[config.mk]
export PLATFORM = ihp-sg13g2
export DESIGN_NAME = ram_burst_controller
export DESIGN_NICKNAME = d
export VERILOG_FILES = /design/src/rtl/ram_burst_controller.sv
export SDC_FILE = /design/constraint.sdc
export NUM_CORES = 1
export LEC_CHECK = 0
export ABC_AREA = 1
export BUFFER_PORTS_ARGS = -buffer_cell sg13g2_buf_2
export CORE_MARGIN = 25
export CORE_UTILIZATION = 54
export DETAILED_ROUTE_END_ITERATION = 10
export PLACE_DENSITY = 0.78
export SLEW_MARGIN = 40
export SYNTH_ARGS = -nofsm -noshare
export SYNTH_HDL_FRONTEND = slang
export SYNTH_SLANG_ARGS = --single-unit
export TNS_END_PERCENT = 5
[constraint.sdc]
create_clock -name clock -period 1.2 [get_ports clock]
set_clock_uncertainty 0.15 [all_clocks]
set_input_delay 0.24 -clock clock [delete_from_list [all_inputs] [get_ports clock]]
set_output_delay 0.24 -clock clock [all_outputs]
set_load 0.005 [all_outputs]
[src/rtl/ram_burst_controller.sv]
// Single-port RAM front end: accepts one read/write burst at a time and auto-increments the address per beat.
// Read data is registered one cycle after issue; write beats stall on wr_valid=0, reads never stall.
module ram_burst_controller #(
  parameter int DATA_WIDTH  = 4,
  parameter int ADDR_WIDTH  = 4,
  parameter int BURST_WIDTH = 3
) (
  input  logic                   clock,
  input  logic                   reset_n,
  input  logic                   req_valid,
  output logic                   req_ready,
  input  logic                   req_write,
  input  logic [ADDR_WIDTH-1:0]  req_addr,
  input  logic [BURST_WIDTH-1:0] req_len,
  input  logic [DATA_WIDTH-1:0]  wr_data,
  input  logic                   wr_valid,
  output logic                   wr_ready,
  output logic [DATA_WIDTH-1:0]  rd_data,
  output logic                   rd_valid,
  output logic                   rd_last,
  output logic                   reading,
  output logic                   writing
);

  localparam int DEPTH = 2 ** ADDR_WIDTH;

  typedef enum logic [1:0] {
    IDLE  = 2'd0,
    WRITE = 2'd1,
    READ  = 2'd2
  } state_t;

  state_t                 state;
  state_t                 state_nxt;
  logic [ADDR_WIDTH-1:0]  addr;
  logic [BURST_WIDTH-1:0] cnt;
  logic [DATA_WIDTH-1:0]  ram [DEPTH];

  logic write_beat;
  logic read_beat;
  logic last_beat;

  assign write_beat = (state == WRITE) && wr_valid;
  assign read_beat  = (state == READ);
  assign last_beat  = (cnt == '0);

  // State register
  always_ff @(posedge clock or negedge reset_n) begin
    if (!reset_n) begin
      state <= IDLE;
    end else begin
      state <= state_nxt;
    end
  end

  // Next-state logic
  always_comb begin
    state_nxt = state;
    case (state)
      IDLE: begin
        if (req_valid) begin
          state_nxt = req_write ? WRITE : READ;
        end
      end
      WRITE: begin
        if (wr_valid && last_beat) begin
          state_nxt = IDLE;
        end
      end
      READ: begin
        if (last_beat) begin
          state_nxt = IDLE;
        end
      end
      default: state_nxt = IDLE;
    endcase
  end

  // Outputs decoded straight from state
  always_comb begin
    req_ready = 1'b0;
    wr_ready  = 1'b0;
    writing   = 1'b0;
    reading   = 1'b0;
    case (state)
      IDLE:    req_ready = 1'b1;
      WRITE: begin
        wr_ready = 1'b1;
        writing  = 1'b1;
      end
      READ:    reading = 1'b1;
      default: req_ready = 1'b0;
    endcase
  end

  // Address and beat counter; wraps modulo depth / burst range naturally
  always_ff @(posedge clock or negedge reset_n) begin
    if (!reset_n) begin
      addr <= '0;
      cnt  <= '0;
    end else begin
      if (state == IDLE) begin
        if (req_valid) begin
          addr <= req_addr;
          cnt  <= req_len;
        end
      end else if (write_beat || read_beat) begin
        addr <= addr + 1'b1;
        cnt  <= cnt - 1'b1;
      end
    end
  end

  // RAM array is intentionally left out of reset
  always_ff @(posedge clock) begin
    if (write_beat) begin
      ram[addr] <= wr_data;
    end
  end

  // Registered read port; rd_data holds between beats
  always_ff @(posedge clock or negedge reset_n) begin
    if (!reset_n) begin
      rd_data  <= '0;
      rd_valid <= 1'b0;
      rd_last  <= 1'b0;
    end else begin
      rd_valid <= read_beat;
      rd_last  <= read_beat && last_beat;
      if (read_beat) begin
        rd_data <= ram[addr];
      end
    end
  end

endmodule

==> results.py, run 1 <==
metrics = {
    "outcome": {
        "outcome": "complete, but fails checks",
        "violations": "fanout limit, setup timing",
    },
    "min_path": {
        "holdCritPathClass": "input port to flip-flop",
        "hold_start": "req_addr[1]",
    },
    "critical_path": {
        "worst_ep_arrival_time_ns": 1.32,
        "path_cells": "buf_8 > nor2_2 > buf_2 > inv_4 > o21ai_1 > buf_2 > a21oi_1 > a22oi_1",
        "worst-path-max-fanout": 7,
        "slowest_delay_ns": 0.20,
        "setup.worst_path.start": "state[0]$_DFFE_PN0P_",
        "cp_top_family": "buffers and inverters",
        "worstPathRequired_ns": 1.25,
        "worstSetupStartpointType": "flip-flop",
        "worst_path_most_repeated_cell": "buf_2",
        "critical_path_class": "flip-flop to flip-flop",
        "worstSetupEndpointType": "flip-flop",
        "r2r_start": "state[0]$_DFFE_PN0P_",
        "critPathBufInv": 4,
        "cp_slowest_cell": "dfrbpq_2",
    },
    "synthesis": {
        "synth_cell_types": 20,
        "yosys.area_share.xor_xnor_pct": 0,
        "synth.area.top_cells": "dfrbpq_1 (55%), nand2_1 (16%), o21ai_1 (9.9%), nand3_1 (4.6%), nor2_1 (4.4%)",
        "synth-compound-area-share_pct": 11.1,
        "ys_warn_count": 1,
        "synth.top_cell.area_share_pct": 54.6,
        "synth_area_sq_um": 7090,
        "yosysTopAreaCell": "dfrbpq_1",
        "ys_ff_latch": 79,
        "synth.mux.area_fraction_pct": 0,
        "synth_area_per_cell_sq_um": 15.1,
        "synthCells": 471,
        "ys_seq_area_share_pct": 54.6,
        "synth-simple-area-share_pct": 30.1,
        "synth_comb_area_leader": "simple AND/OR/NAND/NOR gates",
    },
    "route": {
        "firstDrtPassIters": 4,
        "vias_per_cell": 5.69,
        "initialDrtViolationCount": 221,
        "wl_metal2_mm": 7.21,
        "drt-total-wl_mm": 13.9,
        "antenna_left": 0,
        "wl_per_cell_microns": 22.0,
        "drc": 0,
        "route.metal4.wl_microns": 565,
        "wl_metal3_mm": 6.09,
        "vias": 3594,
    },
    "cells_and_area": {
        "fin_nets": 649,
        "final_cell_mix": "nand2_1 (141), o21ai_1 (77), dfrbpq_1 (76), tiehi (64), buf_2 (46)",
        "area_growth_pct": 27.3,
        "drive_gt1_share_pct": 22.3,
        "mostFrequentLayoutCell": "nand2_1",
        "diodes": 0,
        "layoutNonFillerInstCount": 632,
        "design_area_sq_um": 9030,
        "fillers": 571,
        "post-route-util_pct": 72.4,
    },
    "timing": {
        "fmax_mhz": 788,
        "relSlewSlack_pct": 91.0,
        "period_share_pct": 106,
        "final_max_slew_viol_count": 0,
        "finalSetupTns_ns": -1.12,
        "fin_crit_ns": 1.27,
        "worst_slack_ns": -0.0691,
        "drv_fanout": 1,
        "hold_viol": 0,
        "setup_violations": 44,
        "worst_pin_slew_ns": 0.226,
        "rsz0062_at_grt": "true",
    },
    "clock_network": {
        "clock_path_buffers": 2,
        "numCtsBuffers": 17,
        "cts_tree": "done",
        "clk-insertion-delay-late_ns": 0.33,
        "cts_root_buffer": "buf_4",
        "cts.sinks": 79,
        "h-tree-depth": 4,
        "clkTransAtPathRegs_ns": 0.03,
    },
    "run": {
        "max-cap-violations": 0,
    },
    "power": {
        "p_leak_nw": 275,
        "power.density_nw_per_um2": 1140,
        "p_int_mw": 7.52,
        "combPwrFrac_pct": 30.3,
        "p_clk_share_pct": 16.3,
        "swShare_pct": 26.8,
        "p_total_mw": 10.3,
        "pwr-share-seq_pct": 53.3,
        "irDropWorstVdd_v": 0.0200,
        "p_sw_mw": 2.76,
    },
    "die": {
        "core_sq_um": 12500,
        "nWellTaps": 0,
        "ios": 26,
        "dieWidth_microns": 165,
        "die_area_sq_um": 27100,
        "row_count": 29,
        "start_util_pct": 56.9,
        "die_h_microns": 165,
    },
    "placement": {
        "gp_congestion": 0.533,
        "dpl_cell_area_sq_um": 8000,
        "port_buffers": 25,
        "dp_hpwl_mm": 9.90,
        "dpl.cell_count": 584,
    },
    "global_routing": {
        "first_global_vias": 3411,
        "gr-usage-all-layers_pct": 6.98,
        "antenna_found_initial": 0,
        "grt-ovfl-total": 0,
        "grt_max_degree": 17,
        "grt_pass1_wl_mm": 21.0,
    },
}
## layer usage
layer / up-vias / share of wire [%] / track usage (%)
Metal5: - / 0.36 / 0
Metal4: 3 / 4.1 / 0.0849
Metal3: 102 / 44 / 11.3
Metal2: 1639 / 52 / 17.2
Metal1: 1850 / - / -
## worst register-to-register path: stages, from the launching register on
cell	delay, ns
dfrbpq_2	0.20
buf_8	0.08
nor2_2	0.09
buf_2	0.11
inv_4	0.03
o21ai_1	0.17
buf_2	0.17
a21oi_1	0.06
a22oi_1	0.09
## cell type report
cell class	count	area (sq um)	area share, %
flip-flops and latches	79	3880	42.9
multi-input cells	354	3020	33.4
repair buffers	96	1140	12.7
tie cells	64	464	5.14
clock buffers	17	392	4.34
inverters	21	131	1.45
clock inverters	1	5.44	0.0603
## per-stage QoR
step	hold WS (ns)	setup slack, ns
final	0.0270	-0.0691
after global routing	0.0142	-0.117
after CTS	0.000849	-0.0211
after detailed placement	0.131	-0.0427
after global placement	0.128	-0.0254
after floorplan	0.118	0.0501
## flip-flops by register name, indices dropped and copies added (netlist names)
| register | flops |
|---|---|
| rd_last | 1 |
| ram | 64 |
| rd_data | 4 |
| rd_valid | 1 |
| addr | 4 |
| state | 2 |
| cnt | 3 |
## repair_timing
item	CTS	global route
cloned	0	0
resized for setup	11	52
setup endpoints to repair	40	81
setup buffers	6	16
hold buffers	7	2
endpoints found under the hold margin	8	7
pin swaps	5	22
## cells in the mapped netlist (all sizes together)
master / instances
inv: 21
nand3b: 1
nand2: 169
a21o: 1
nor2b: 10
nand3: 36
and2: 1
tiehi: 1
a21oi: 5
dfrbpq: 79
buf: 16
a22oi: 3
nor2: 51
o21ai: 77
## power groups by stage
stage	Combinational, mW	Clock (mW)	Sequential [mW]
2_1_floorplan	1.68	0	5.33
3_3_place_gp	2.34	0	5.47
3_5_place_dp	2.41	0	5.48
4_1_cts	2.56	1.70	5.46
5_1_grt	3.40	1.82	5.57
6_report	3.12	1.68	5.48
## worst paths after layout
check / endpoint / slack (ns) / cells after the start
min reg2reg: ram[13][1]$_DFFE_PP_ / 0.14 / 2
max in group asynchronous: rd_last$_DFF_PN0_ / 0.34 / 3
max: addr[3]$_DFFE_PN0P_ / -0.07 / 8
min: addr[1]$_DFFE_PN0P_ / 0.03 / 3
min in group asynchronous: rd_data[2]$_DFFE_PN0P_ / 0.37 / 2
max reg2reg: addr[3]$_DFFE_PN0P_ / -0.07 / 8
## cell families after synthesis
group,count (synthesis)
DFF,79
other,1
and+or+nand+nor,268
AOI/OAI and AO/OA,86
buffers and inverters,37
Power figures use the tool's default switching activity.
==> run 2: changes to the inputs <==
--- a/config.mk
+++ b/config.mk
@@ -11,6 +11,7 @@
 export CORE_UTILIZATION = 54
 export DETAILED_ROUTE_END_ITERATION = 10
 export PLACE_DENSITY = 0.78
+export REMOVE_ABC_BUFFERS = 1
 export SLEW_MARGIN = 40
 export SYNTH_ARGS = -nofsm -noshare
 export SYNTH_HDL_FRONTEND = slang
==> results.py, run 2 (synthesis results as in run 1) <==
metrics = {
    "route": {
        "firstDrtPassIters": 5,
        "initialDrtViolationCount": 299,
        "drc": 0,
        "drt-total-wl_mm": 14.0,
        "antenna_left": 0,
        "wl_per_cell_microns": 22.4,
        "vias": 3570,
        "vias_per_cell": 5.72,
    },
    "global_routing": {
        "gr-usage-all-layers_pct": 7.19,
        "use_metal4_pct": 0.0170,
        "first_global_vias": 3513,
        "antenna_found_initial": 0,
        "gr-max-usage-layer": "Metal2",
        "use_metal2_pct": 17.6,
        "metal3_usage_pct": 11.8,
        "grt_pass1_wl_mm": 21.8,
        "grt_max_degree": 17,
        "grt-ovfl-total": 0,
    },
    "min_path": {
        "hold_start": "req_addr[2]",
        "holdCritPathClass": "input port to flip-flop",
    },
    "timing": {
        "hold_viol": 0,
        "drv_fanout": 1,
        "finalSetupTns_ns": -0.389,
        "worst_slack_ns": -0.0550,
        "fmax_mhz": 797,
        "setup_violations": 19,
        "period_share_pct": 105,
        "worst_pin_slew_ns": 0.206,
        "rsz0062_at_grt": "true",
        "fin_crit_ns": 1.25,
        "final_max_slew_viol_count": 0,
        "relSlewSlack_pct": 91.8,
    },
    "critical_path": {
        "reg2regPathDepth": 9,
        "reg2reg_setup_slack_ns": -0.05,
        "worstPathRequired_ns": 1.27,
        "endpoint": "cnt[1]$_DFFE_PN0P_",
        "setup.worst_path.start": "state[0]$_DFFE_PN0P_",
        "worstSetupStartpointType": "flip-flop",
        "worst-path-max-fanout": 5,
        "critical_path_class": "flip-flop to flip-flop",
        "r2r_end": "cnt[1]$_DFFE_PN0P_",
        "r2r_start": "state[0]$_DFFE_PN0P_",
        "worstSetupEndpointType": "flip-flop",
        "worst_ep_arrival_time_ns": 1.32,
    },
    "clock_network": {
        "numCtsBuffers": 17,
        "clkTransAtPathRegs_ns": 0.04,
        "clock_path_buffers": 2,
        "cts.sinks": 79,
        "cts_root_buffer": "buf_4",
        "h-tree-depth": 4,
        "clk-insertion-delay-late_ns": 0.34,
        "cts_tree": "done",
    },
    "die": {
        "start_util_pct": 56.9,
        "core_sq_um": 12500,
        "die_area_sq_um": 27100,
        "die_h_microns": 165,
        "ios": 26,
        "row_count": 29,
        "dieWidth_microns": 165,
        "nWellTaps": 0,
    },
    "cells_and_area": {
        "area_growth_pct": 23.9,
        "fin_nets": 641,
        "largest_reg_flops": 64,
        "design_area_sq_um": 8790,
        "final_cell_mix": "nand2_1 (151), o21ai_1 (77), dfrbpq_1 (75), tiehi (64), buf_2 (45)",
        "layoutNonFillerInstCount": 624,
        "diodes": 0,
        "mostFrequentLayoutCell": "nand2_1",
        "reg.largest.list": "ram x64, addr x4, rd_data x4",
        "drive_gt1_share_pct": 18.8,
        "top_register": "ram",
    },
    "placement": {
        "dp_hpwl_mm": 10.6,
        "dpl_cell_area_sq_um": 8080,
        "port_buffers": 25,
        "dpl.cell_count": 590,
        "gp_congestion": 0.547,
    },
    "run": {
        "max-cap-violations": 0,
    },
    "outcome": {
        "outcome": "complete, but fails checks",
        "violations": "fanout limit, setup timing",
    },
    "power": {
        "p_total_mw": 9.87,
        "power.density_nw_per_um2": 1120,
        "p_leak_nw": 282,
        "irDropWorstVdd_v": 0.0256,
    },
}
-- run 2: per-layer routing --
metal | up-vias | wire length, microns
Metal1 | 1833 | -
Metal2 | 1626 | 6970
Metal3 | 109 | 6330
Metal4 | 2 | 674
Metal5 | - | 4
-- run 2: power by group --
group / internal, mW / total (mW) / switching [mW]
Clock: 1.01 / 1.68 / 0.677
Combinational: 1.16 / 2.72 / 1.56
Sequential: 5.04 / 5.47 / 0.424
Total: 7.21 / 9.87 / 2.66
-- run 2: through the flow --
step                      utilization [%]  hold slack (ns)  worst slack (ns)
after floorplan                         -            0.118            -0.349
after global placement               64.8            0.129           -0.0932
after detailed placement             64.8            0.132           -0.0903
after CTS                            69.3          0.00274           -0.0463
after global routing                 70.5          0.00816            -0.122
final                                70.5           0.0139           -0.0550
-- run 2: area by class of cell --
cell class,count,area [sq um]
Sequential cell,79,3880
Fill cell,603,3680
Multi-Input combinational cell,354,2940
Timing Repair Buffer,88,983
Tie cell,64,464
Clock buffer,17,392
Inverter,21,125
Clock inverter,1,5.44
-- run 2: worst max-delay path, stage by stage, from the launching register on --
cell	delay, ns
dfrbpq_2	0.21
inv_4	0.03
nor2_2	0.07
nand2_2	0.14
nand2_1	0.07
o21ai_1	0.12
buf_1	0.11
buf_2	0.09
o21ai_1	0.10
nand2_1	0.07
-- run 2: how the worst min path moves through the flow --
stage | endpoint | slack, ns | cells after the start
2_1_floorplan | ram[10][0]$_DFFE_PP_ | 0.12 | 2
3_3_place_gp | ram[0][3]$_DFFE_PP_ | 0.13 | 2
3_5_place_dp | ram[0][0]$_DFFE_PP_ | 0.13 | 2
4_1_cts | addr[2]$_DFFE_PN0P_ | 0.003 | 4
5_1_grt | addr[2]$_DFFE_PN0P_ | 0.008 | 4
6_report | addr[2]$_DFFE_PN0P_ | 0.01 | 4
-- run 2: repair_timing --
item | CTS | global route
setup endpoints to repair | 39 | 81
resized for setup | 8 | 26
hold buffers | 6 | 2
pin swaps | 3 | 9
setup buffers | 4 | 4
hold endpoints to repair | 7 | 4
==> run 3: changes to the inputs <==
--- a/config.mk
+++ b/config.mk
@@ -12,6 +12,7 @@
 export DETAILED_ROUTE_END_ITERATION = 10
 export PLACE_DENSITY = 0.78
 export REMOVE_ABC_BUFFERS = 1
+export SETUP_SLACK_MARGIN = 0.15
 export SLEW_MARGIN = 40
 export SYNTH_ARGS = -nofsm -noshare
 export SYNTH_HDL_FRONTEND = slang
==> results.py, run 3 (synthesis results as in run 1) <==
metrics = {
    "critical_path": {
        "reg2reg_setup_slack_ns": -0.09,
        "cp_top_family": "simple AND/OR/NAND/NOR gates",
        "worst_ep_arrival_time_ns": 1.36,
        "critPathBufInv": 3,
        "worstSetupEndpointType": "flip-flop",
        "worst-path-max-fanout": 5,
        "worstPathRequired_ns": 1.27,
        "slowest_delay_ns": 0.20,
        "worstSetupStartpointType": "flip-flop",
        "path_cells": "inv_4 > nor2_2 > nand2_2 > nand2_1 > o21ai_1 > buf_1 > buf_1 > a21oi_1 > o21ai_1 > nand2_1",
        "cp_slowest_cell": "dfrbpq_2",
        "critical_path_class": "flip-flop to flip-flop",
    },
    "die": {
        "core_sq_um": 12500,
        "start_util_pct": 56.9,
        "nWellTaps": 0,
        "ios": 26,
        "dieWidth_microns": 165,
        "die_area_sq_um": 27100,
        "die_h_microns": 165,
        "row_count": 29,
    },
    "placement": {
        "dp_hpwl_mm": 10.6,
        "dpl_cell_area_sq_um": 8080,
        "gp_congestion": 0.547,
        "port_buffers": 25,
    },
    "clock_network": {
        "cts.sinks": 79,
        "numCtsBuffers": 17,
        "h-tree-depth": 4,
        "clk-insertion-delay-late_ns": 0.33,
        "cts_tree": "done",
        "clkTransAtPathRegs_ns": 0.04,
        "clock_path_buffers": 2,
        "cts_root_buffer": "buf_4",
    },
    "route": {
        "vias": 3597,
        "firstDrtPassIters": 4,
        "wl_per_cell_microns": 22.6,
        "vias_per_cell": 5.73,
        "drt-total-wl_mm": 14.2,
        "drc": 0,
        "antenna_left": 0,
        "initialDrtViolationCount": 264,
    },
    "cells_and_area": {
        "top_register": "ram",
        "fillers": 588,
        "fin_nets": 645,
        "mostFrequentLayoutCell": "nand2_1",
        "final_cell_mix": "nand2_1 (146), o21ai_1 (77), dfrbpq_1 (75), tiehi (64), buf_2 (45)",
        "design_area_sq_um": 8930,
        "diodes": 0,
        "post-route-util_pct": 71.6,
        "area_growth_pct": 26.0,
        "reg.largest.list": "ram x64, addr x4, rd_data x4",
        "largest_reg_flops": 64,
        "drive_gt1_share_pct": 21.3,
    },
    "timing": {
        "hold_viol": 0,
        "period_share_pct": 108,
        "worst_pin_slew_ns": 0.208,
        "relSlewSlack_pct": 91.7,
        "hold_ws_ns": 0.0153,
        "rsz0062_at_grt": "true",
        "worst_slack_ns": -0.0927,
        "drv_fanout": 1,
        "fmax_mhz": 774,
        "final_max_slew_viol_count": 0,
        "setup_violations": 34,
        "fin_crit_ns": 1.29,
    },
    "global_routing": {
        "grt-ovfl-total": 0,
        "grt_max_degree": 17,
        "antenna_found_initial": 0,
        "grt_pass1_wl_mm": 22.4,
        "gr-usage-all-layers_pct": 7.39,
        "first_global_vias": 3559,
    },
    "min_path": {
        "holdCritPathClass": "input port to flip-flop",
    },
    "power": {
        "power.density_nw_per_um2": 1120,
        "irDropWorstVdd_v": 0.0176,
        "p_total_mw": 10.0,
        "p_leak_nw": 277,
    },
    "run": {
        "max-cap-violations": 0,
    },
    "outcome": {
        "violations": "fanout limit, setup timing",
        "outcome": "complete, but fails checks",
    },
}
run 3: cell types whose count changed in the layout (fill, tap and decap cells not counted):
| cell | delta |
|---|---|
| nand2_1 | -5 |
| buf_1 | +2 |
| buf_8 | +5 |
| buf_4 | -3 |
| nand2_2 | +5 |
| nor2_1 | -10 |
| inv_2 | -1 |
| inv_4 | +1 |
| nor2_2 | +10 |
run 3: what timing repair did:
| action | in CTS | in global routing |
|---|---|---|
| pin swaps | 33 | 35 |
| hold endpoints to repair | 7 | 3 |
| endpoints found under the setup margin | 81 | 83 |
| hold buffers | 6 | 2 |
| gates resized for setup | 41 | 14 |
| setup buffers | 6 | 6 |
run 3: metrics by stage:
step                      std cells  setup WS [ns]  TNS, ns
after floorplan                 518         -0.349   -15.93
after global placement          590        -0.0932   -0.940
after detailed placement        590        -0.0903   -0.605
after CTS                       620        -0.0227   -0.132
after global routing            628         -0.140    -5.00
final                           628        -0.0927   -0.768
run 3: final cells by class:
cell class	count	area [sq um]	share of cell area [%]
clock inverter	1	5.44	0.0609
inverter	21	129	1.44
timing repair buffer	92	1070	12.0
multi-input combinational	354	2990	33.5
sequential	79	3880	43.4
tie	64	464	5.20
clock buffer	17	392	4.39
run 3: report_power, final:
| group | switching, mW | internal (mW) |
|---|---|---|
| Clock | 0.671 | 1.01 |
| Sequential | 0.437 | 5.04 |
| Combinational | 1.61 | 1.28 |
run 3: path summary, 6_finish.rpt:
check / from / end / depth (start not counted)
setup / recovery: state[0]$_DFFE_PN0P_ / cnt[1]$_DFFE_PN0P_ / 10
hold / removal: req_addr[2] / addr[2]$_DFFE_PN0P_ / 4
setup reg to reg: state[0]$_DFFE_PN0P_ / cnt[1]$_DFFE_PN0P_ / 10
hold reg to reg: ram[13][3]$_DFFE_PP_ / ram[13][3]$_DFFE_PP_ / 2
max in group asynchronous: reset_n / cnt[2]$_DFFE_PN0P_ / 3
min in group asynchronous: reset_n / rd_data[3]$_DFFE_PN0P_ / 2
run 3: layer usage:
layer	global-route usage (%)	routed length (microns)
Metal2	18.0	6950
Metal3	11.9	6310
Metal5	0	43
Metal4	0.289	870
run 3: worst register-to-register path: cells and delay by family, from the launching register on:
| family | cells | stage delay, ns |
|---|---|---|
| AOI/OAI and AO/OA | 3 | 0.26 |
| buffers and inverters | 3 | 0.21 |
| DFF | 1 | 0.20 |
| and+or+nand+nor | 4 | 0.33 |
